This run uses the IHP SG13G2 PDK with a modified .lib file. The gates' delay, capacitance and power values were changed, so the results differ from those of the original IHP SG13G2. The other PDK files (.lef, .gds, wire RC) are unchanged.

**src/rtl/i2s_pkg.sv**
```systemverilog
// Shared types and constants for the I2S receiver.
package i2s_pkg;

  typedef enum logic [1:0] {
    IDLE,
    SEEK,
    LEFT,
    RIGHT
  } i2s_rx_state_t;

  localparam logic CH_LEFT  = 1'b0;
  localparam logic CH_RIGHT = 1'b1;

  // Bit counter must be able to hold SLOT_W itself (saturation value).
  function automatic int cnt_width(input int slot_w);
    return $clog2(slot_w + 1);
  endfunction

endpackage

```
**src/rtl/i2s_rx_if.sv**
```systemverilog
// Ready/valid stereo frame bus out of the I2S receiver.
interface i2s_rx_if #(
  parameter int SAMPLE_W = 16
);

  logic                out_valid;
  logic                out_ready;
  logic [SAMPLE_W-1:0] out_left;
  logic [SAMPLE_W-1:0] out_right;

  modport master (
    output out_valid,
    output out_left,
    output out_right,
    input  out_ready
  );

  modport slave (
    input  out_valid,
    input  out_left,
    input  out_right,
    output out_ready
  );

endinterface

```
**src/rtl/i2s_sync_edge.sv**
```systemverilog
// Multi-flop synchronizer for an asynchronous pin plus a rising-edge strobe
// taken from the synchronized level (strobe is combinational off the flops).
module i2s_sync_edge #(
  parameter int STAGES = 2
) (
  input  logic clk,
  input  logic rst,
  input  logic async_i,
  output logic sync_o,
  output logic rise_o
);

  logic [STAGES-1:0] sync_q;
  logic              prev_q;

  always_ff @(posedge clk or posedge rst) begin
    if (rst) begin
      sync_q <= '0;
      prev_q <= 1'b0;
    end else begin
      sync_q <= {sync_q[STAGES-2:0], async_i};
      prev_q <= sync_q[STAGES-1];
    end
  end

  assign sync_o = sync_q[STAGES-1];
  assign rise_o = sync_q[STAGES-1] & ~prev_q;

endmodule

```
**src/rtl/i2s_rx.sv**
```systemverilog
// I2S slave receiver: oversamples sclk/lrclk/sdata, deserializes MSB-first and
// publishes {left,right} frames on a ready/valid bus with sticky error flags.
module i2s_rx
  import i2s_pkg::*;
#(
  parameter int SAMPLE_W    = 16,
  parameter int SLOT_W      = 32,
  parameter int SYNC_STAGES = 2
) (
  input  logic     clk,
  input  logic     rst,
  input  logic     sclk,
  input  logic     lrclk,
  input  logic     sdata,
  input  logic     enable,
  input  logic     clear_err,
  i2s_rx_if.master out_if,
  output logic     overrun,
  output logic     frame_err
);

  localparam int                CNT_W      = cnt_width(SLOT_W);
  localparam logic [CNT_W-1:0]  SAMPLE_CNT = CNT_W'(SAMPLE_W);
  localparam logic [CNT_W-1:0]  SLOT_CNT   = CNT_W'(SLOT_W);

  logic                   sclk_rise;
  logic                   sclk_lvl_unused;
  logic                   ws;
  logic                   ws_edge_unused;
  logic [SYNC_STAGES-1:0] sdata_q;
  logic                   bit_in;

  i2s_sync_edge #(.STAGES(SYNC_STAGES)) u_sclk_sync (
    .clk    (clk),
    .rst    (rst),
    .async_i(sclk),
    .sync_o (sclk_lvl_unused),
    .rise_o (sclk_rise)
  );

  // Word select is only consumed at sclk events, so its own edge strobe is spare.
  i2s_sync_edge #(.STAGES(SYNC_STAGES)) u_lrclk_sync (
    .clk    (clk),
    .rst    (rst),
    .async_i(lrclk),
    .sync_o (ws),
    .rise_o (ws_edge_unused)
  );

  always_ff @(posedge clk or posedge rst) begin
    if (rst) begin
      sdata_q <= '0;
    end else begin
      sdata_q <= {sdata_q[SYNC_STAGES-2:0], sdata};
    end
  end

  assign bit_in = sdata_q[SYNC_STAGES-1];

  i2s_rx_state_t       state_q;
  logic                ws_q;
  logic [SAMPLE_W-1:0] shifter_q;
  logic [CNT_W-1:0]    bit_cnt_q;
  logic [SAMPLE_W-1:0] left_hold_q;
  logic                out_valid_q;
  logic [SAMPLE_W-1:0] out_left_q;
  logic [SAMPLE_W-1:0] out_right_q;
  logic                overrun_q;
  logic                frame_err_q;

  logic                boundary;
  logic [SAMPLE_W-1:0] shift_d;
  logic [CNT_W-1:0]    cnt_d;
  logic                slot_short;
  logic [SAMPLE_W-1:0] slot_val;

  // Slot value as it stands after the current event's bit has been absorbed.
  always_comb begin
    boundary   = sclk_rise && (ws != ws_q);
    shift_d    = shifter_q;
    cnt_d      = bit_cnt_q;
    if (sclk_rise && (bit_cnt_q < SAMPLE_CNT)) begin
      shift_d = {shifter_q[SAMPLE_W-2:0], bit_in};
    end
    if (sclk_rise && (bit_cnt_q != SLOT_CNT)) begin
      cnt_d = bit_cnt_q + 1'b1;
    end
    slot_short = (cnt_d < SAMPLE_CNT);
    slot_val   = slot_short ? (shift_d << (SAMPLE_CNT - cnt_d)) : shift_d;
  end

  always_ff @(posedge clk or posedge rst) begin
    if (rst) begin
      state_q     <= IDLE;
      ws_q        <= 1'b0;
      shifter_q   <= '0;
      bit_cnt_q   <= '0;
      left_hold_q <= '0;
      out_valid_q <= 1'b0;
      out_left_q  <= '0;
      out_right_q <= '0;
      overrun_q   <= 1'b0;
      frame_err_q <= 1'b0;
    end else begin
      if (out_valid_q && out_if.out_ready) begin
        out_valid_q <= 1'b0;
      end
      if (clear_err) begin
        overrun_q   <= 1'b0;
        frame_err_q <= 1'b0;
      end
      if (sclk_rise) begin
        ws_q <= ws;
      end

      if (!enable) begin
        state_q   <= IDLE;
        shifter_q <= '0;
        bit_cnt_q <= '0;
      end else begin
        case (state_q)
          IDLE: state_q <= SEEK;
          SEEK: begin
            if (boundary && (ws == CH_LEFT)) begin
              state_q   <= LEFT;
              shifter_q <= '0;
              bit_cnt_q <= '0;
            end
          end
          LEFT, RIGHT: begin
            if (boundary) begin
              shifter_q <= '0;
              bit_cnt_q <= '0;
              if ((state_q == LEFT) && (ws == CH_RIGHT)) begin
                left_hold_q <= slot_val;
                state_q     <= RIGHT;
                if (slot_short) frame_err_q <= 1'b1;
              end else if ((state_q == RIGHT) && (ws == CH_LEFT)) begin
                out_left_q  <= left_hold_q;
                out_right_q <= slot_val;
                out_valid_q <= 1'b1;
                // A same-cycle accept retires the old frame, so no overrun.
                if (out_valid_q && !out_if.out_ready) overrun_q <= 1'b1;
                if (slot_short) frame_err_q <= 1'b1;
                state_q     <= LEFT;
              end else begin
                state_q <= SEEK;
              end
            end else begin
              shifter_q <= shift_d;
              bit_cnt_q <= cnt_d;
            end
          end
          default: state_q <= IDLE;
        endcase
      end
    end
  end

  assign out_if.out_valid = out_valid_q;
  assign out_if.out_left  = out_left_q;
  assign out_if.out_right = out_right_q;
  assign overrun          = overrun_q;
  assign frame_err        = frame_err_q;

endmodule

```
**src/flat_wrapper.sv**
```systemverilog
// flat-port wrapper written by rule: the top's interface ports become plain ports
module i2s_rx_flat import i2s_pkg::*;
#(
  parameter int SAMPLE_W    = 16,
  parameter int SLOT_W      = 32,
  parameter int SYNC_STAGES = 2
)
  (clk, rst, sclk, lrclk, sdata, enable, clear_err, overrun, frame_err, out_if_out_valid, out_if_out_left, out_if_out_right, out_if_out_ready);
  i2s_rx_if #(.SAMPLE_W(SAMPLE_W)) out_if_i ();
  input  logic clk;
  input  logic rst;
  input  logic sclk;
  input  logic lrclk;
  input  logic sdata;
  input  logic enable;
  input  logic clear_err;
  output logic overrun;
  output logic frame_err;
  output wire logic [$bits(out_if_i.out_valid)-1:0] out_if_out_valid;
  output wire logic [$bits(out_if_i.out_left)-1:0] out_if_out_left;
  output wire logic [$bits(out_if_i.out_right)-1:0] out_if_out_right;
  input wire logic [$bits(out_if_i.out_ready)-1:0] out_if_out_ready;
  assign out_if_out_valid = out_if_i.out_valid;
  assign out_if_out_left = out_if_i.out_left;
  assign out_if_out_right = out_if_i.out_right;
  assign out_if_i.out_ready = out_if_out_ready;
  i2s_rx #(.SAMPLE_W(SAMPLE_W), .SLOT_W(SLOT_W), .SYNC_STAGES(SYNC_STAGES)) u_core (.clk(clk), .rst(rst), .sclk(sclk), .lrclk(lrclk), .sdata(sdata), .enable(enable), .clear_err(clear_err), .out_if(out_if_i), .overrun(overrun), .frame_err(frame_err));
endmodule
```
**config.mk**
```make
export PLATFORM = ihp-sg13g2
export DESIGN_NAME = i2s_rx_flat
export DESIGN_NICKNAME = d
export VERILOG_FILES = /design/src/rtl/i2s_pkg.sv /design/src/rtl/i2s_rx_if.sv /design/src/rtl/i2s_sync_edge.sv /design/src/rtl/i2s_rx.sv /design/src/flat_wrapper.sv
export SDC_FILE = /design/constraint.sdc
export NUM_CORES = 1
export LEC_CHECK = 0
export BUFFER_PORTS_ARGS = -buffer_cell sg13g2_buf_2
export CAP_MARGIN = 20
export CORE_MARGIN = 20
export CORE_UTILIZATION = 40
export CTS_CLUSTER_DIAMETER = 50
export DETAILED_ROUTE_END_ITERATION = 8
export LIB_FILES = /design/modified/sg13g2_stdcell_typ_1p20V_25C.lib
export SLEW_MARGIN = 20
export SYNTH_ARGS = -nofsm -noshare
export SYNTH_HDL_FRONTEND = slang
export SYNTH_HIERARCHICAL = 1
export SYNTH_SLANG_ARGS = --single-unit
```
**constraint.sdc**
```tcl
create_clock -name clk -period 2.6 [get_ports clk]
set_clock_uncertainty 0.2 [all_clocks]
set_input_delay 0.13 -clock clk [delete_from_list [all_inputs] [get_ports clk]]
set_output_delay 0.13 -clock clk [all_outputs]
set_load 0.005 [all_outputs]
```
**ihp-sg13g2_excerpts/config.mk**
```make
# From ihp-sg13g2/config.mk (excerpt)
# The design's config.mk overrides what is set with ?=.
export DONT_USE_CELLS += \
sg13g2_lgcp_1 \
sg13g2_sighold \
sg13g2_slgcp_1 \
sg13g2_dfrbp_2
export CORE_MARGIN ?= 17.5
export PLACE_DENSITY ?= 0.65
export MIN_ROUTING_LAYER    ?= Metal2
export MAX_ROUTING_LAYER    ?= Metal5
```
**ihp-sg13g2_excerpts/tech.lef**
```lef
# From ihp-sg13g2/lef/sg13g2_tech.lef (excerpt)
LAYER Metal2
  TYPE ROUTING ;
  DIRECTION VERTICAL ;
  PITCH 0.48 ;
  WIDTH 0.20 ;
END Metal2
LAYER Metal3
  TYPE ROUTING ;
  DIRECTION HORIZONTAL ;
  PITCH 0.42 ;
  WIDTH 0.20 ;
END Metal3
LAYER Metal4
  TYPE ROUTING ;
  DIRECTION VERTICAL ;
  PITCH 0.48 ;
  WIDTH 0.20 ;
END Metal4
LAYER Metal5
  TYPE ROUTING ;
  DIRECTION HORIZONTAL ;
  PITCH 0.42 ;
  WIDTH 0.20 ;
END Metal5
# From ihp-sg13g2/lef/sg13g2_stdcell.lef (excerpt)
SITE CoreSite
  CLASS CORE ;
  SIZE 0.48 BY 3.78 ;
END CoreSite
```
**ihp-sg13g2_excerpts/setRC.tcl**
```tcl
# From ihp-sg13g2/setRC.tcl (excerpt)
# kohm/um and pF/um, for estimates until the routed wires are extracted.
set_layer_rc -layer Metal2 -resistance 2.53519E-03 -capacitance 1.69121E-04
set_layer_rc -layer Metal3 -resistance 1.54329E-03 -capacitance 1.82832E-04
set_layer_rc -layer Metal4 -resistance 6.31424E-04 -capacitance 1.66454E-04
set_layer_rc -layer Metal5 -resistance 6.84051E-04 -capacitance 8.57431E-05
set_wire_rc -signal -resistance 2.07259E-03 -capacitance 1.73072E-04
set_wire_rc -clock -resistance 2.48603E-03 -capacitance 1.44812E-04
```
**ihp-sg13g2_excerpts/modified/cells.lib**
```liberty
/* Modified .lib (not the original IHP SG13G2 values) */
/* An excerpt, not the whole library; the values are the modified ones that the flow read. Cells:
   for some kinds of gate, the type with the most instances after synthesis of run 1. It also covers
   part of the worst setup path after synthesis of run 1. Delay tables are given for some arcs of
   that path, cut to the rows and columns near its slews and loads. Where several tables fit an
   arc's edges, the slowest sets its delay; tables that set no delay on this path are left out. The
   other tables are samples, cut to their first index points. Everything else is left out. */
/* /design/modified/sg13g2_stdcell_typ_1p20V_25C.lib (modified) */
library (sg13g2_stdcell_typ_1p20V_25C) {
  delay_model : table_lookup;
  capacitive_load_unit (1,pf);
  leakage_power_unit : "1pW";
  time_unit : "1ns";
  voltage_unit : "1V";
  input_threshold_pct_fall : 50;
  input_threshold_pct_rise : 50;
  nom_voltage : 1.2;
  output_threshold_pct_fall : 50;
  output_threshold_pct_rise : 50;
  slew_lower_threshold_pct_fall : 20;
  slew_lower_threshold_pct_rise : 20;
  slew_upper_threshold_pct_fall : 80;
  slew_upper_threshold_pct_rise : 80;
  power_lut_template (POWER_7x7ds1) {
    variable_1 : input_transition_time;
    variable_2 : total_output_net_capacitance;
  }
  lu_table_template (TIMING_DELAY_7x7ds1) {
    variable_1 : input_net_transition;
    variable_2 : total_output_net_capacitance;
  }
  power_lut_template (passive_POWER_7x1ds1) {
    variable_1 : input_transition_time;
  }
  cell (sg13g2_a21oi_1) {
    area : 9.072;
    cell_leakage_power : 92.7264;
    pin (Y) {
      direction : "output";
      function : "!((A1*A2)+B1)";
      max_capacitance : 0.3;
    }
    pin (A1) {
      direction : "input";
      capacitance : 0.00449074;
      rise_capacitance : 0.00444902;
      fall_capacitance : 0.00453246;
    }
    pin (A2) {
      direction : "input";
      capacitance : 0.00454374;
      rise_capacitance : 0.00461277;
      fall_capacitance : 0.00447471;
    }
    pin (B1) {
      direction : "input";
      capacitance : 0.00428865;
      rise_capacitance : 0.00439371;
      fall_capacitance : 0.00418361;
    }
  }
  cell (sg13g2_a221oi_1) {
    area : 14.5152;
    pin (Y) {
      direction : "output";
      function : "!((A1*A2)+(B1*B2)+C1)";
      max_capacitance : 0.3;
      timing () {
        related_pin : "B1";
        timing_sense : negative_unate;
        timing_type : combinational;
        when : "(A1 * !A2 * B2 * !C1)";
        cell_rise (TIMING_DELAY_7x7ds1) {
          index_1 ("0.0186, 0.0966");
          index_2 ("0.001, 0.0234");
          values ( \
            "0.119294, 0.37029", \
            "0.152631, 0.407438" \
          );
        }
      }
    }
    pin (A1) {
      direction : "input";
      capacitance : 0.00442016;
      rise_capacitance : 0.00438246;
      fall_capacitance : 0.00445786;
    }
    pin (A2) {
      direction : "input";
      capacitance : 0.00447368;
      rise_capacitance : 0.00454563;
      fall_capacitance : 0.00440174;
    }
    pin (B1) {
      direction : "input";
      capacitance : 0.00435755;
      rise_capacitance : 0.00434515;
      fall_capacitance : 0.00436995;
    }
    pin (B2) {
      direction : "input";
      capacitance : 0.00450068;
      rise_capacitance : 0.00459702;
      fall_capacitance : 0.00440435;
    }
    pin (C1) {
      direction : "input";
      capacitance : 0.00425529;
      rise_capacitance : 0.00437072;
      fall_capacitance : 0.00413986;
    }
  }
  cell (sg13g2_and2_1) {
    area : 9.072;
    cell_leakage_power : 74.3094;
    pin (X) {
      direction : "output";
      function : "(A*B)";
      max_capacitance : 0.3;
      timing () {
        related_pin : "A";
        timing_sense : positive_unate;
        timing_type : combinational;
        cell_rise (TIMING_DELAY_7x7ds1) {
          index_1 ("0.0186, 0.0966");
          index_2 ("0.001, 0.0234, 0.039");
          values ( \
            "0.0722643, 0.147239, 0.194876", \
            "0.107351, 0.183387, 0.23094" \
          );
        }
      }
    }
    pin (A) {
      direction : "input";
      capacitance : 0.00325448;
      rise_capacitance : 0.00325679;
      fall_capacitance : 0.00325215;
    }
    pin (B) {
      direction : "input";
      capacitance : 0.00324623;
      rise_capacitance : 0.00331456;
      fall_capacitance : 0.00317791;
    }
  }
  cell (sg13g2_buf_1) {
    area : 7.2576;
    cell_leakage_power : 77.2219;
    pin (X) {
      direction : "output";
      function : "A";
      max_capacitance : 0.3;
    }
    pin (A) {
      direction : "input";
      capacitance : 0.00310084;
      rise_capacitance : 0.00314104;
      fall_capacitance : 0.00306065;
    }
  }
  cell (sg13g2_buf_16) {
    area : 45.36;
    pin (X) {
      direction : "output";
      function : "A";
      max_capacitance : 4.8;
      timing () {
        related_pin : "A";
        timing_sense : positive_unate;
        timing_type : combinational;
        cell_rise (TIMING_DELAY_7x7ds1) {
          index_1 ("0.0966, 0.174");
          index_2 ("0.001, 0.3744");
          values ( \
            "0.0814407, 0.146835", \
            "0.102683, 0.169831" \
          );
        }
      }
    }
    pin (A) {
      direction : "input";
      capacitance : 0.0233584;
      rise_capacitance : 0.02375;
      fall_capacitance : 0.0229667;
    }
  }
  cell (sg13g2_dfrbpq_1) {
    area : 48.9888;
    cell_leakage_power : 306.31;
    pin (Q) {
      direction : "output";
      function : "IQ";
      max_capacitance : 0.3;
      timing () {
        related_pin : "CLK";
        timing_sense : non_unate;
        timing_type : rising_edge;
        cell_rise (TIMING_DELAY_7x7ds1) {
          index_1 ("0.0186, 0.0966, 0.174");
          index_2 ("0.001, 0.0234");
          values ( \
            "0.140681, 0.1994", \
            "0.174495, 0.233732", \
            "0.197597, 0.256725" \
          );
        }
      }
    }
    pin (CLK) {
      direction : "input";
      capacitance : 0.00354519;
      rise_capacitance : 0.00380077;
      fall_capacitance : 0.00324701;
      internal_power () {
        rise_power (passive_POWER_7x1ds1) {
          index_1 ("0.0186, 0.0966");
          values ( \
            "0.00950025, 0.00916803" \
          );
        }
      }
    }
    pin (D) {
      direction : "input";
      capacitance : 0.00181711;
      rise_capacitance : 0.0018042;
      fall_capacitance : 0.00183004;
    }
    pin (RESET_B) {
      direction : "input";
      capacitance : 0.00651092;
      rise_capacitance : 0.00652364;
      fall_capacitance : 0.00650033;
    }
    ff (IQ,IQN) {
      clear : "RESET_B'";
      clocked_on : "CLK";
      next_state : "D";
    }
  }
  cell (sg13g2_inv_1) {
    area : 5.4432;
    cell_leakage_power : 59.853;
    pin (Y) {
      direction : "output";
      function : "!(A)";
      max_capacitance : 0.3;
      timing () {
        related_pin : "A";
        timing_sense : negative_unate;
        timing_type : combinational;
        cell_rise (TIMING_DELAY_7x7ds1) {
          index_1 ("0.0186, 0.0966, 0.174");
          index_2 ("0.001, 0.0234, 0.039");
          values ( \
            "0.0189195, 0.0781051, 0.117886", \
            "0.0366467, 0.117189, 0.158555", \
            "0.0455026, 0.148148, 0.194338" \
          );
        }
      }
    }
    pin (A) {
      direction : "input";
      capacitance : 0.00381371;
      rise_capacitance : 0.00388254;
      fall_capacitance : 0.00374489;
    }
  }
  cell (sg13g2_mux2_1) {
    area : 18.144;
    cell_leakage_power : 128.096;
    pin (X) {
      direction : "output";
      function : "(!S*A0)+(S*A1)";
      max_capacitance : 0.3;
      timing () {
        related_pin : "S";
        timing_sense : negative_unate;
        timing_type : combinational;
        when : "(A0 * !A1)";
        cell_fall (TIMING_DELAY_7x7ds1) {
          index_1 ("0.0186, 0.0966, 0.174");
          index_2 ("0.001, 0.0234");
          values ( \
            "0.182961, 0.270183", \
            "0.227029, 0.314156", \
            "0.255111, 0.342082" \
          );
        }
      }
      internal_power () {
        related_pin : "S";
        rise_power (POWER_7x7ds1) {
          index_1 ("0.0186, 0.0966");
          index_2 ("0.001, 0.0234");
          values ( \
            "0.0115275, 0.0120109", \
            "0.0114115, 0.0118703" \
          );
        }
      }
    }
    pin (A0) {
      direction : "input";
      capacitance : 0.00330885;
      rise_capacitance : 0.00335938;
      fall_capacitance : 0.00325832;
    }
    pin (A1) {
      direction : "input";
      capacitance : 0.00343269;
      rise_capacitance : 0.00348301;
      fall_capacitance : 0.00338236;
    }
    pin (S) {
      direction : "input";
      capacitance : 0.00600987;
      rise_capacitance : 0.00606494;
      fall_capacitance : 0.0059548;
    }
  }
  cell (sg13g2_nand2_1) {
    area : 7.2576;
    cell_leakage_power : 51.1847;
    pin (Y) {
      direction : "output";
      function : "!(A*B)";
      max_capacitance : 0.3;
    }
    pin (A) {
      direction : "input";
      capacitance : 0.00337654;
      rise_capacitance : 0.00342534;
      fall_capacitance : 0.00332774;
    }
    pin (B) {
      direction : "input";
      capacitance : 0.0034844;
      rise_capacitance : 0.00362236;
      fall_capacitance : 0.00334643;
    }
  }
  cell (sg13g2_nand3_1) {
    area : 9.072;
    pin (Y) {
      direction : "output";
      function : "!(A*B*C)";
      max_capacitance : 0.3;
      timing () {
        related_pin : "C";
        timing_sense : negative_unate;
        timing_type : combinational;
        cell_fall (TIMING_DELAY_7x7ds1) {
          index_1 ("0.0186, 0.0966, 0.174, 0.3294");
          index_2 ("0.001, 0.0234");
          values ( \
            "0.0765825, 0.257967", \
            "0.111076, 0.299842", \
            "0.133851, 0.335245", \
            "0.165154, 0.395875" \
          );
        }
      }
    }
    pin (A) {
      direction : "input";
      capacitance : 0.00336933;
      rise_capacitance : 0.00341142;
      fall_capacitance : 0.00332725;
    }
    pin (B) {
      direction : "input";
      capacitance : 0.0035211;
      rise_capacitance : 0.00364444;
      fall_capacitance : 0.00339776;
    }
    pin (C) {
      direction : "input";
      capacitance : 0.00348563;
      rise_capacitance : 0.00362729;
      fall_capacitance : 0.00334397;
    }
  }
  cell (sg13g2_nor2_1) {
    area : 7.2576;
    cell_leakage_power : 69.6557;
    pin (Y) {
      direction : "output";
      function : "!(A+B)";
      max_capacitance : 0.3;
    }
    pin (A) {
      direction : "input";
      capacitance : 0.00349678;
      rise_capacitance : 0.00346401;
      fall_capacitance : 0.00352956;
    }
    pin (B) {
      direction : "input";
      capacitance : 0.00335692;
      rise_capacitance : 0.00344169;
      fall_capacitance : 0.00327214;
    }
  }
  cell (sg13g2_nor2b_1) {
    area : 9.072;
    pin (Y) {
      direction : "output";
      function : "!(A+!B_N)";
      max_capacitance : 0.3;
      timing () {
        related_pin : "B_N";
        timing_sense : positive_unate;
        timing_type : combinational;
        cell_rise (TIMING_DELAY_7x7ds1) {
          index_1 ("0.0186, 0.0966, 0.174");
          index_2 ("0.001, 0.0234, 0.039");
          values ( \
            "0.0869876, 0.245871, 0.354523", \
            "0.127569, 0.286752, 0.395738", \
            "0.153657, 0.313058, 0.422004" \
          );
        }
      }
    }
    pin (A) {
      direction : "input";
      capacitance : 0.003362;
      rise_capacitance : 0.00344699;
      fall_capacitance : 0.00327702;
    }
    pin (B_N) {
      direction : "input";
      capacitance : 0.00260582;
      rise_capacitance : 0.00264055;
      fall_capacitance : 0.0025711;
    }
  }
  cell (sg13g2_o21ai_1) {
    area : 9.072;
    cell_leakage_power : 113.976;
    pin (Y) {
      direction : "output";
      function : "!((A1+A2)*B1)";
      max_capacitance : 0.3;
      timing () {
        related_pin : "A1";
        timing_sense : negative_unate;
        timing_type : combinational;
        cell_rise (TIMING_DELAY_7x7ds1) {
          index_1 ("0.0186, 0.0966");
          index_2 ("0.001, 0.0234");
          values ( \
            "0.078873, 0.26388", \
            "0.112511, 0.302118" \
          );
        }
      }
      internal_power () {
        related_pin : "B1";
        rise_power (POWER_7x7ds1) {
          index_1 ("0.0186, 0.0966, 0.174");
          index_2 ("0.001, 0.0234");
          values ( \
            "0.00155353, 0.00202463", \
            "0.00141284, 0.00180812", \
            "0.00154886, 0.00167542" \
          );
        }
      }
    }
    pin (A1) {
      direction : "input";
      capacitance : 0.00380985;
      rise_capacitance : 0.00391452;
      fall_capacitance : 0.00370518;
    }
    pin (A2) {
      direction : "input";
      capacitance : 0.00377488;
      rise_capacitance : 0.00398612;
      fall_capacitance : 0.00356364;
    }
    pin (B1) {
      direction : "input";
      capacitance : 0.00362688;
      rise_capacitance : 0.00372857;
      fall_capacitance : 0.00352519;
    }
  }
  cell (sg13g2_or2_1) {
    area : 9.072;
    cell_leakage_power : 124.087;
    pin (X) {
      direction : "output";
      function : "(A+B)";
      max_capacitance : 0.3;
      timing () {
        related_pin : "A";
        timing_sense : positive_unate;
        timing_type : combinational;
        cell_rise (TIMING_DELAY_7x7ds1) {
          index_1 ("0.0186, 0.0966, 0.174");
          index_2 ("0.001, 0.0234, 0.039");
          values ( \
            "0.071022, 0.15415, 0.208875", \
            "0.117848, 0.201635, 0.256428", \
            "0.148046, 0.232929, 0.287669" \
          );
        }
      }
    }
    pin (A) {
      direction : "input";
      capacitance : 0.00241938;
      rise_capacitance : 0.00241011;
      fall_capacitance : 0.00242863;
    }
    pin (B) {
      direction : "input";
      capacitance : 0.00225118;
      rise_capacitance : 0.00230198;
      fall_capacitance : 0.00220036;
    }
  }
  cell (sg13g2_xnor2_1) {
    area : 14.5152;
    cell_leakage_power : 159.709;
    pin (Y) {
      direction : "output";
      function : "!(A^B)";
      max_capacitance : 0.3;
      timing () {
        related_pin : "A";
        timing_sense : non_unate;
        timing_type : combinational;
        cell_rise (TIMING_DELAY_7x7ds1) {
          index_1 ("0.0186, 0.0966, 0.174");
          index_2 ("0.001, 0.0234");
          values ( \
            "0.0435169, 0.149132", \
            "0.0655502, 0.174866", \
            "0.0792378, 0.197094" \
          );
        }
      }
    }
    pin (A) {
      direction : "input";
      capacitance : 0.00635262;
      rise_capacitance : 0.00639013;
      fall_capacitance : 0.00631512;
    }
    pin (B) {
      direction : "input";
      capacitance : 0.00574979;
      rise_capacitance : 0.00577386;
      fall_capacitance : 0.00572572;
    }
  }
}
```
(results with the modified .lib)
---- Cells and area after synthesis of run 1, for the excerpt's cell types ----
instances and area
  cell type         number  total area (um^2)
  dfrbpq_1          84      4115.1
  nor2_1            49      355.6
  mux2_1            48      870.9
  o21ai_1           46      417.3
  a21oi_1           37      335.7
  inv_1             34      185.1
  nand2_1           31      225.0
  a221oi_1          24      348.4
  buf_1             18      130.6
  nand3_1           14      127.0
  or2_1             9       81.6
  and2_1            8       72.6
  nor2b_1           8       72.6
  buf_16            3       136.1
  xnor2_1           3       43.5
  other types (28)  115     1557.6
  all cells         531     9074.7

---- Cell delays on the worst setup path before layout of run 1 ----
No wires, ideal clock.
start of the path
  path kind ............................... register to register
  clock arrival at the launching flip-flop .. 0.0000 ns
arc by arc
  cell type  timing arc  edge in and out  input slew (ns)  fanout  output load (pF)  arc delay (ns)
  dfrbpq_1   CLK to Q    rise to rise     0.0000           2       0.0049            0.1429
  nor2b_2    B_N to Y    rise to rise     0.0290           1       0.0238            0.1826
  buf_16     A to X      rise to rise     0.1390           6       0.0781            0.1068
  nor2b_1    B_N to Y    rise to rise     0.0333           2       0.0074            0.1397
  nand3_1    C to Y      rise to fall     0.0967           1       0.0031            0.1285
  buf_1      A to X      fall to fall     0.0940           9       0.0396            0.1542
  nand2_2    B to Y      fall to rise     0.1117           1       0.0119            0.0971
  buf_8      A to X      rise to rise     0.0725           10      0.0595            0.0915
  mux2_1     S to X      rise to fall     0.0388           4       0.0175            0.2586
  a221oi_1   A2 to Y     fall to rise     0.1015           1       0.0044            0.2258
  a21oi_1    B1 to Y     rise to fall     0.1654           1       0.0044            0.0861
  a221oi_1   B1 to Y     fall to rise     0.0830           2       0.0092            0.2402
  a21oi_1    A2 to Y     rise to fall     0.2324           1       0.0018            0.1325
end of the path
  arrival time ............................ 1.9865 ns
  required time ........................... 2.2770 ns
  slack ................................... 0.2905 ns

(results with the modified .lib)
==> out/results.tsv, run 1 <==
stage	metric	value	unit
cts	H-Tree Level Count	4	
timing	Fmax	411.5	MHz
timing	number of endpoints with negative hold slack in the final report	0	
drt	Metal3 WL	7957	µm
min_path	Hold Path Depth	2	
synth	post-synth net total	537	
worst_setup_path	end of the worst register-to-register path	u_core/out_if.out_right[10]$_DFFE_PP0P_	
finish	Filler Cell Count	1237	
global_routing	global-route wire length before repair	28140	µm
power	Cell Pwr Density	309.7	nW/µm²
floorplan	floorplan die area	36140	µm²
flow_run	maxcap violations	0	
finish	area overhead of the layout relative to synthesis	18.56	%
cts	clock tree from TritonCTS	done	
timing	final clock period utilization by the worst path	0.9347	
worst_setup_path	number of buffer and inverter instances along the worst setup path	3	
timing	count of endpoints failing setup in the final report	0	
cts	clock root buffer master	buf_8	
cts	clock latency reported for the late side of the worst-skew pair	0.31	ns
min_path	hold endpoint	u_core/frame_err$_DFF_PP0_	
global_routing	total gr overflow	0	
finish	layout cell share with drive strength beyond 1	0.1481	
global_routing	initial antenna violation count	0	
floorplan	core area	22080	µm²
place	RD Place Congestion	0.5057	
finish	non-filler instance count after layout	682	
finish	# diodes	0	
worst_setup_path	worst flop-to-flop path startpoint	u_core/bit_cnt_q[4]$_DFFE_PP0P_	
worst_setup_path	Cell Chain, Critical Path	buf_1, nand2b_2, nor4_2, buf_2, o21ai_1, a221oi_1, a21o_2, mux2_1, a221oi_1, buf_1, a21oi_1	
synth	instance count of the mapped netlist	529	
timing	minimum period implied by the final worst setup slack	2.430	ns
drt	detailed-routing iteration count for the pre-antenna-repair pass	5	
worst_setup_path	largest incremental delay on the critical path	0.26	ns
cts	clock transition at the registers of the reported paths	0.03	ns
timing	slew at the pin closest to its max-slew limit	0.4446	ns
timing	max-slew violation count	0	
min_path	min-delay worst type	flop to flop	
power	leak pwr	464.8	nW
min_path	launch point of the worst hold path	u_core/frame_err$_DFF_PP0_	
cts	CTS sink cnt	83	
worst_setup_path	kind of launch point of the worst setup path	flop	
floorplan	Die X	190.1	µm
drt	detailed-route wire length per cell	27.06	µm
floorplan	starting density of the core	0.4083	
worst_setup_path	worst reg2reg path depth	11	
global_routing	vias in the first global route	4397	
global_routing	gr usage total	0.06667	
timing	unrepaired setup endpoints after global routing	yes	
cts	clock buffer count from CTS	17	
worst_setup_path	largest fanout on the critical path	7	
place	half-perimeter wire length of the detailed placement result	13970	µm
finish	Final nets	679	
worst_setup_path	Worst Path Arrival	2.40	ns
floorplan	overall die height	190.1	µm
worst_setup_path	required time at the worst-slack endpoint	2.57	ns
cts	number of buffers on the longest clock path	2	
drt	Metal2 wire length	9116	µm
drt	via count normalized by instance count	6.620	
place	cell area after placement	9324	µm²
floorplan	number of well taps	0	
power	worst vdd rail ir drop	8752	µV
floorplan	num rows	39	
worst_setup_path	master of the slowest instance on the critical path	a221oi_1	
place	number of port buffers	42	
drt	count of routing violations after the opening detailed-route iteration	274	
synth	warnings from Yosys	6	
worst_setup_path	cell family with most CP delay	compound AO/OA/AOI/OAI gates	
worst_setup_path	Setup crit end kind	flop	
drt	DRC	0	
timing	slew margin rel.	0.8227	
drt	length of routed Metal4 wiring	1344	µm
outcome	run status	finished with violations	
floorplan	I/O pin count	43	
worst_setup_path	path type of the worst setup path	flop to flop	
place	number of instances in the placed design	605	
synth	summed instance area of the synthesized netlist	9014	µm²
synth	average cell area after synthesis	17.04	µm²
finish	Layout Cell Area excl Fill	10690	µm²
drt	post-route antenna net violation count	0	
outcome	failing checks	max-fanout violations	
timing	max-fanout violation count	1	
drt	via count	4515	
global_routing	pin count of the biggest net entering global routing	17	
drt	final wirelength	18450	µm
worst_setup_path	R2R Setup Slk	0.17	ns
==> where the power goes <==
group	switching (mW)	internal (mW)
logic	0.123	0.0932
registers	0.00847	1.50
clock network	0.514	1.07
total	0.645	2.66
==> worst max-delay path by stage <==
stage,start,endpoint,slack [ns],cells after the start
5_1_grt,u_core/u_sclk_sync/sync_q[1]$_DFF_PP0_,u_core/left_hold_q[13]$_DFFE_PP0P_,-0.07,12
3_3_place_gp,u_core/u_sclk_sync/sync_q[1]$_DFF_PP0_,u_core/left_hold_q[15]$_DFFE_PP0P_,0.04,11
4_1_cts,u_core/u_sclk_sync/sync_q[1]$_DFF_PP0_,u_core/left_hold_q[15]$_DFFE_PP0P_,0.01,11
3_5_place_dp,u_core/u_sclk_sync/sync_q[1]$_DFF_PP0_,u_core/left_hold_q[15]$_DFFE_PP0P_,-0.005,11
2_1_floorplan,u_core/u_sclk_sync/sync_q[1]$_DFF_PP0_,u_core/left_hold_q[9]$_DFFE_PP0P_,0.29,12
6_report,u_core/bit_cnt_q[4]$_DFFE_PP0P_,u_core/out_if.out_right[10]$_DFFE_PP0P_,0.17,11
==> worst register-to-register path, stage by stage, from the launching register on <==
cell and delay [ns]:
dfrbpq_1 0.25, buf_1 0.14, nand2b_2 0.18, nor4_2 0.08
buf_2 0.13, o21ai_1 0.20, a221oi_1 0.20, a21o_2 0.25
mux2_1 0.19, a221oi_1 0.26, buf_1 0.13, a21oi_1 0.09
==> sequential cells by signal, indices dropped and copies added, names as in the netlist, 2 cells and up <==
signal and cells:
u_core/bit_cnt_q 6, u_core/left_hold_q 16, u_core/out_if.out_left 16, u_core/out_if.out_right 16
u_core/sdata_q 2, u_core/shifter_q 16, u_core/state_q 2, u_core/u_lrclk_sync/sync_q 2
u_core/u_sclk_sync/sync_q 2
==> what timing repair did <==
action	CTS	global route
hold endpoints to repair	17	3
setup endpoints to repair	0	26
setup buffers	0	34
resized for setup	0	12
hold buffers	11	3
==> cells in the final DEF, fill, tap and decap left out, drive strengths merged, types with 3 or more instances in the layout <==
| cell type | instances |
|---|---|
| a21o | 13 |
| a21oi | 38 |
| a221oi | 24 |
| a22oi | 25 |
| and2 | 8 |
| and3 | 3 |
| buf | 166 |
| dfrbpq | 83 |
| dlygate4sd3 | 14 |
| inv | 49 |
| mux2 | 48 |
| mux4 | 3 |
| nand2 | 34 |
| nand2b | 9 |
| nand3 | 14 |
| nor2 | 51 |
| nor2b | 9 |
| nor3 | 18 |
| nor4 | 3 |
| o21ai | 46 |
| or2 | 10 |
| or3 | 4 |
| xnor2 | 3 |
==> final cells by class <==
| class | count | area, µm² | area share |
|---|---|---|---|
| clock inverters | 13 | 70.76 | 0.006621 |
| inverters | 36 | 226.8 | 0.02122 |
| repair buffers | 163 | 1437 | 0.1345 |
| multi-input cells | 370 | 4135 | 0.3869 |
| flip-flops and latches | 83 | 4068 | 0.3806 |
| clock buffers | 17 | 749.3 | 0.07012 |
==> layer usage <==
layer / track usage / part of all wire / vias to the layer above
Metal2: 0.1681 / 0.49 / 2073
Metal5: 0 / 0.0020 / -
Metal3: 0.1029 / 0.43 / 193
Metal1: - / - / 2246
Metal4: 0.003598 / 0.073 / 3
==> stage by stage <==
step	hold WS, ns	power (mW)	worst slack (ns)	setup TNS [ns]	util
2_1_floorplan	-0.04099	1.671	0.2905	0	-
3_3_place_gp	-0.03341	1.699	0.03943	0	0.4223
3_5_place_dp	-0.03351	1.703	-0.005049	-0.006142	0.4223
4_1_cts	0.02516	3.311	0.01356	0	0.4676
5_1_grt	0.05825	3.415	-0.06859	-0.1926	0.4841
6_report	0.09405	3.309	0.1697	0	0.4841
Power figures use the tool's default switching activity.
==> run 2, diff against run 1 <==
CORE_UTILIZATION = 55   (was 40)
PLACE_DENSITY = 0.76   (was unset)
SKIP_LAST_GASP = 1   (was unset)
(results with the modified .lib)
==> run 2 against run 1 <==
The run ends with max-fanout violations, negative setup slack unresolved. Hold slack worse by 0.013 ns. Worst setup slack worse by 0.18 ns. Critical path depth unchanged. Power decreased by 19%. Register-to-register slack worse by 0.18 ns. Die area decreased by 22%. Final cell count is 2.1% lower. Wire length is 0.32% lower.
==> out/results.tsv, run 2 (synthesized netlist as in run 1, its figures left out) <==
stage	metric	value	unit	change
min_path	min-delay worst type	input pin to flop		
floorplan	overall die height	168.0	µm	-12%
finish	commonest non-fill, non-tap cells in the layout	dfrbpq_1, buf_1, buf_2, nor2_1, inv_1		
global_routing	initial antenna violation count	0		unchanged
floorplan	Die X	168.0	µm	-12%
global_routing	gr usage total	0.08821		+0.02154
drt	final wirelength	18400	µm	-0.32%
worst_setup_path	Worst Path Arrival	2.63	ns	+0.23 ns
floorplan	I/O pin count	43		unchanged
drt	DRC	0		unchanged
finish	commonest non-fill, non-tap cell in the layout	dfrbpq_1		
cts	clock buffer count from CTS	17		unchanged
global_routing	vias in the first global route	4403		+0.14%
floorplan	number of well taps	0		unchanged
timing	max-fanout violation count	1		unchanged
worst_setup_path	largest fanout on the critical path	7		unchanged
worst_setup_path	master of the slowest instance on the critical path	a221oi_1		
place	cell area after placement	9281	µm²	-0.47%
place	half-perimeter wire length of the detailed placement result	14030	µm	+0.37%
cts	H-Tree Level Count	4		unchanged
finish	Layout Cell Area excl Fill	10210	µm²	-4.5%
timing	max-slew violation count	0		unchanged
outcome	run status	finished with violations		
timing	slew margin rel.	0.8287		+0.005996
power	Cell Pwr Density	263.6	nW/µm²	-15%
cts	clock transition at the registers of the reported paths	0.03	ns	about the same
cts	clock root buffer master	buf_4		
worst_setup_path	Setup crit end kind	flop		
outcome	failing checks	max-fanout violations, negative setup slack		
timing	number of endpoints with negative hold slack in the final report	0		unchanged
drt	via count normalized by instance count	6.871		+3.8%
worst_setup_path	path type of the worst setup path	flop to flop		
global_routing	total gr overflow	0		unchanged
floorplan	core area	15930	µm²	-28%
worst_setup_path	R2R Setup Slk	-0.007	ns	-0.18 ns
finish	# diodes	0		unchanged
drt	post-route antenna net violation count	0		unchanged
worst_setup_path	required time at the worst-slack endpoint	2.63	ns	+0.06 ns
finish	layout cell share with drive strength beyond 1	0.1512		+0.003104
timing	minimum period implied by the final worst setup slack	2.607	ns	+0.1766 ns
power	Total Power	2.691	mW	-19%
finish	area overhead of the layout relative to synthesis	13.24	%	
place	RD Place Congestion	0.5000		-1.1%
drt	detailed-routing iteration count for the pre-antenna-repair pass	5		unchanged
place	number of port buffers	42		unchanged
timing	Fmax	383.6	MHz	-6.8%
cts	number of buffers on the longest clock path	2		unchanged
power	worst vdd rail ir drop	4799	µV	-45%
timing	worst setup slack after layout	-0.006956	ns	-0.1766 ns
worst_setup_path	kind of launch point of the worst setup path	flop		
timing	unrepaired setup endpoints after global routing	yes		
global_routing	pin count of the biggest net entering global routing	17		unchanged
timing	count of endpoints failing setup in the final report	2		+2
finish	Final nets	665		-2.1%
drt	count of routing violations after the opening detailed-route iteration	395		+44%
floorplan	num rows	33		-15%
timing	slew at the pin closest to its max-slew limit	0.4296	ns	-0.01503 ns
global_routing	global-route wire length before repair	28850	µm	+2.5%
floorplan	starting density of the core	0.5660		+0.1577
cts	clock tree from TritonCTS	done		
drt	detailed-route wire length per cell	27.54	µm	+1.8%
power	leak pwr	259.7	nW	-44%
floorplan	floorplan die area	28230	µm²	-22%
worst_setup_path	largest incremental delay on the critical path	0.31	ns	+0.05 ns
worst_setup_path	Cell Chain, Critical Path	buf_1, nor2b_1, nand3_1, buf_1, buf_2, a221oi_1, nor2_1, a221oi_1, nor4_1, or3_1, mux2_1		
drt	via count	4590		+1.7%
cts	CTS sink cnt	83		unchanged
cts	clock latency reported for the late side of the worst-skew pair	0.33	ns	+0.02 ns
flow_run	maxcap violations	0		unchanged
timing	final clock period utilization by the worst path	1.003		+0.06794
[run 2: cell count changes in the layout (fill, tap and decap cells not counted), sizes merged]
cell  delta
buf     -14
[run 2: critical path, delay by kind of cell (launching register included)]
family | cells | cell delay [ns]
compound gates | 2 | 0.59
flops | 1 | 0.20
mux | 1 | 0.16
simple gates | 5 | 0.98
buf+inv | 3 | 0.38
[run 2: repair_timing]
item | in CTS | in global routing
pin swaps | 3 | 14
setup buffers | 4 | 22
resized for setup | 0 | 9
hold endpoints to repair | 21 | 0
setup endpoints to repair | 5 | 27
hold buffers | 14 | 0
[run 2: metal layers]
metal | vias up | routed length [µm] | GRT usage
Metal5 | - | 38 | 0
Metal4 | 6 | 1487 | 0.005011
Metal3 | 256 | 7886 | 0.1328
Metal2 | 2123 | 8982 | 0.2270
Metal1 | 2205 | - | -
[run 2: report_power, final]
group	internal [mW]	total, mW	switching, mW
clock network	0.547	0.974	0.427
logic	0.0899	0.212	0.122
registers	1.50	1.51	0.00851
[run 2: area by class of cell]
| cell class | count | area (µm²) |
|---|---|---|
| Multi-Input combinational cell | 370 | 4117 |
| Sequential cell | 83 | 4066 |
| Clock inverter | 13 | 70.76 |
| Inverter | 36 | 226.8 |
| Clock buffer | 17 | 391.9 |
| Timing Repair Buffer | 149 | 1335 |
| Fill cell | 752 | 5719 |
[run 2: final timing paths]
| check | to | cells after the start | start |
|---|---|---|---|
| worst max-delay path | u_core/out_if.out_right[15]$_DFFE_PP0P_ | 11 | u_core/bit_cnt_q[4]$_DFFE_PP0P_ |
| worst min-delay path | u_core/frame_err$_DFF_PP0_ | 3 | clear_err |
| worst max register to register | u_core/out_if.out_right[15]$_DFFE_PP0P_ | 11 | u_core/bit_cnt_q[4]$_DFFE_PP0P_ |
| worst min register to register | u_core/frame_err$_DFF_PP0_ | 2 | u_core/frame_err$_DFF_PP0_ |
| max in group asynchronous | u_core/out_if.out_left[4]$_DFFE_PP0P_ | 6 | rst |
| min in group asynchronous | u_core/u_lrclk_sync/sync_q[0]$_DFF_PP0_ | 3 | rst |
[run 2: metrics by stage]
step,setup TNS [ns],instances,setup slack (ns),util,hold WS [ns]
after global placement,0,598,0.04414,0.5827,-0.03391
after floorplan,0,529,0.2905,-,-0.04099
after CTS,0,646,0.03250,0.6282,0.06311
after global routing,-0.2919,668,-0.06324,0.6409,0.07293
after detailed placement,-0.01268,598,-0.006736,0.5827,-0.03351
final,-0.01055,668,-0.006956,0.6409,0.08093
==> run 3, diff against run 2 <==
CORE_UTILIZATION = 45   (was 55)
CTS_BUF_LIST = sg13g2_buf_2   (was unset)
PLACE_DENSITY = unset   (was 0.76)
(results with the modified .lib)
==> run 3 against run 2 <==
Critical path type unchanged. Clock power decreased by 48%. The run ends with max-fanout violations unresolved. Highest routed layer unchanged. Hold slack worse by 0.081 ns. Combinational power down 2%. Flip-flop and latch count did not move.
==> out/results.tsv, run 3 (synthesized netlist as in run 1, its figures left out) <==
stage	metric	value	unit	change
outcome	run status	finished with violations		
outcome	failing checks	max-fanout violations		
timing	max-fanout violation count	1		unchanged
drt	DRC	0		unchanged
finish	layout cell share with drive strength beyond 1	0.1452		-0.005963
timing	final clock period utilization by the worst path	0.9841		-0.01862
cts	number of buffers on the longest clock path	2		unchanged
worst_setup_path	Cell Chain, Critical Path	nor2b_2, buf_8, buf_1, nor2b_1, a21oi_1, a22oi_1, a221oi_1, or4_1, mux2_1, a221oi_1, buf_2, a21oi_1		
floorplan	Die X	181.5	µm	+8.0%
floorplan	core area	19200	µm²	+21%
finish	# diodes	0		unchanged
finish	Layout Cell Area excl Fill	9898	µm²	-3.0%
global_routing	pin count of the biggest net entering global routing	17		unchanged
global_routing	global-route wire length before repair	27720	µm	-3.9%
power	sequential power share	0.675		+0.116
power	net load switching power	0.4762	mW	-15%
finish	Final nets	658		-1.1%
drt	via count normalized by instance count	6.648		-3.3%
timing	minimum period implied by the final worst setup slack	2.559	ns	-0.04842 ns
worst_setup_path	largest fanout on the critical path	8		+1
timing	number of endpoints with negative hold slack in the final report	0		unchanged
place	number of port buffers	42		unchanged
timing	Fmax	390.8	MHz	+1.9%
floorplan	floorplan die area	32950	µm²	+17%
global_routing	initial antenna violation count	0		unchanged
finish	area overhead of the layout relative to synthesis	9.803	%	
floorplan	starting density of the core	0.4694		-0.09657
timing	max-slew violation count	0		unchanged
cts	clock transition at the registers of the reported paths	0.07	ns	+0.04 ns
place	cell area after placement	9288	µm²	about the same
drt	Metal3 WL	8050	µm	+2.1%
drt	count of routing violations after the opening detailed-route iteration	302		-24%
worst_setup_path	Setup crit end kind	flop		
floorplan	num rows	36		+9.1%
worst_setup_path	path type of the worst setup path	flop to flop		
place	RD Place Congestion	0.5142		+2.8%
floorplan	overall die height	181.5	µm	+8.0%
finish	non-filler instance count after layout	661		-1.0%
power	Total Power	2.207	mW	-18%
timing	count of endpoints failing setup in the final report	0		-2
worst_setup_path	required time at the worst-slack endpoint	2.60	ns	-0.03 ns
power	proportion of power drawn by combinational gates	0.094		+0.015
cts	clock root buffer master	buf_2		
drt	via count	4394		-4.3%
global_routing	vias in the first global route	4266		-3.1%
worst_setup_path	largest incremental delay on the critical path	0.35	ns	+0.04 ns
power	Net Sw Frac	0.2157		+0.008722
global_routing	gr usage total	0.07184		-0.01637
cts	clock buffer count from CTS	17		unchanged
finish	Filler Cell Count	1100		+46%
finish	commonest non-fill, non-tap cells in the layout	dfrbpq_1, buf_2, buf_1, nor2_1, inv_1		
power	worst vdd rail ir drop	2381	µV	-50%
power	Cell Pwr Density	223.0	nW/µm²	-15%
power	Clk network pwr share	0.230		-0.132
place	half-perimeter wire length of the detailed placement result	13670	µm	-2.5%
power	leak pwr	372.1	nW	+43%
flow_run	maxcap violations	0		unchanged
drt	post-route antenna net violation count	0		unchanged
worst_setup_path	master of the slowest instance on the critical path	or4_1		
cts	CTS sink cnt	83		unchanged
global_routing	total gr overflow	0		unchanged
drt	final wirelength	17850	µm	-2.9%
drt	length of routed Metal4 wiring	1118	µm	-25%
finish	commonest non-fill, non-tap cell in the layout	dfrbpq_1		
floorplan	number of well taps	0		unchanged
timing	slew at the pin closest to its max-slew limit	0.4454	ns	+0.01582 ns
worst_setup_path	R2R Setup Slk	0.04	ns	+0.05 ns
drt	Metal2 wire length	8673	µm	-3.4%
cts	clock latency reported for the late side of the worst-skew pair	0.33	ns	about the same
min_path	min-delay worst type	flop to flop		
drt	detailed-route wire length per cell	27.01	µm	-1.9%
worst_setup_path	Worst Path Arrival	2.56	ns	-0.07 ns
finish	final cell utilization of the core	0.5154		-0.1255
cts	clock tree from TritonCTS	done		
power	Int Power	1.731	mW	-19%
floorplan	I/O pin count	43		unchanged
cts	H-Tree Level Count	4		unchanged
drt	detailed-routing iteration count for the pre-antenna-repair pass	4		-1
place	number of instances in the placed design	598		unchanged
timing	slew margin rel.	0.8224		-0.006310
worst_setup_path	kind of launch point of the worst setup path	flop		
run 3: cell types whose count changed in the layout (fill, tap and decap cells not counted), moves of 2 or more:
| cell | before | now |
|---|---|---|
| buf_4 | 4 | 0 |
| nand2_1 | 31 | 29 |
| buf_1 | 74 | 72 |
| buf_8 | 16 | 1 |
| nand2_2 | 3 | 5 |
| buf_2 | 58 | 73 |
run 3: path summary, 6_finish.rpt:
| path | startpoint | end | depth (start not counted) |
|---|---|---|---|
| min in group asynchronous | rst | u_core/u_lrclk_sync/sync_q[1]$_DFF_PP0_ | 3 |
| max in group asynchronous | rst | u_core/out_if.out_right[14]$_DFFE_PP0P_ | 6 |
| max | u_core/u_sclk_sync/sync_q[1]$_DFF_PP0_ | u_core/out_if.out_right[10]$_DFFE_PP0P_ | 12 |
| min reg2reg | u_core/u_sclk_sync/sync_q[1]$_DFF_PP0_ | u_core/u_sclk_sync/prev_q$_DFF_PP0_ | 0 |
| max reg2reg | u_core/u_sclk_sync/sync_q[1]$_DFF_PP0_ | u_core/out_if.out_right[10]$_DFFE_PP0P_ | 12 |
| min | u_core/u_sclk_sync/sync_q[1]$_DFF_PP0_ | u_core/u_sclk_sync/prev_q$_DFF_PP0_ | 0 |
run 3: what timing repair did:
item | 4_1_cts | 5_1_grt
setup buffers | 0 | 20
hold endpoints to repair | 21 | 0
resized for setup | 0 | 5
setup endpoints to repair | 0 | 30
hold buffers | 13 | 0
run 3: metrics by stage:
stage               hold WS (ns)  setup slack [ns]  TNS [ns]
floorplan               -0.04099            0.2905         0
global placement        -0.03294            0.1205         0
detailed placement      -0.03254           0.06199         0
CTS                     0.003625           0.01623         0
global route            0.009493           -0.1043   -0.1936
finish                 0.0002151           0.04146         0
run 3: final cells by class:
| type | instances | area, µm² | share of cell area |
|---|---|---|---|
| clock buffers | 17 | 154.2 | 0.01558 |
| clock inverters | 13 | 70.76 | 0.007149 |
| repair buffers | 142 | 1266 | 0.1280 |
| inverters | 36 | 226.8 | 0.02291 |
| flip-flops and latches | 83 | 4066 | 0.4108 |
| multi-input cells | 370 | 4113 | 0.4156 |
run 3: power groups by stage:
stage	logic (mW)	clock network, mW	registers [mW]
after floorplan	0.149	0	1.52
after global placement	0.181	0	1.52
after detailed placement	0.184	0	1.52
after CTS	0.198	0.526	1.49
after global routing	0.223	0.572	1.49
final	0.208	0.508	1.49
run 3: critical path, delay by kind of cell, from the launching register on:
family | cells | cell delay (ns)
compound gates | 5 | 0.76
buf+inv | 3 | 0.36
flops | 1 | 0.18
mux | 1 | 0.22
simple gates | 3 | 0.73
run 3: routing by layer:
metal | vias to the layer above | share of wire | track usage
Metal1 | 2193 | - | -
Metal5 | - | 0.00056 | 0
Metal4 | 4 | 0.063 | 0.002712
Metal3 | 194 | 0.45 | 0.1142
Metal2 | 2003 | 0.49 | 0.1782
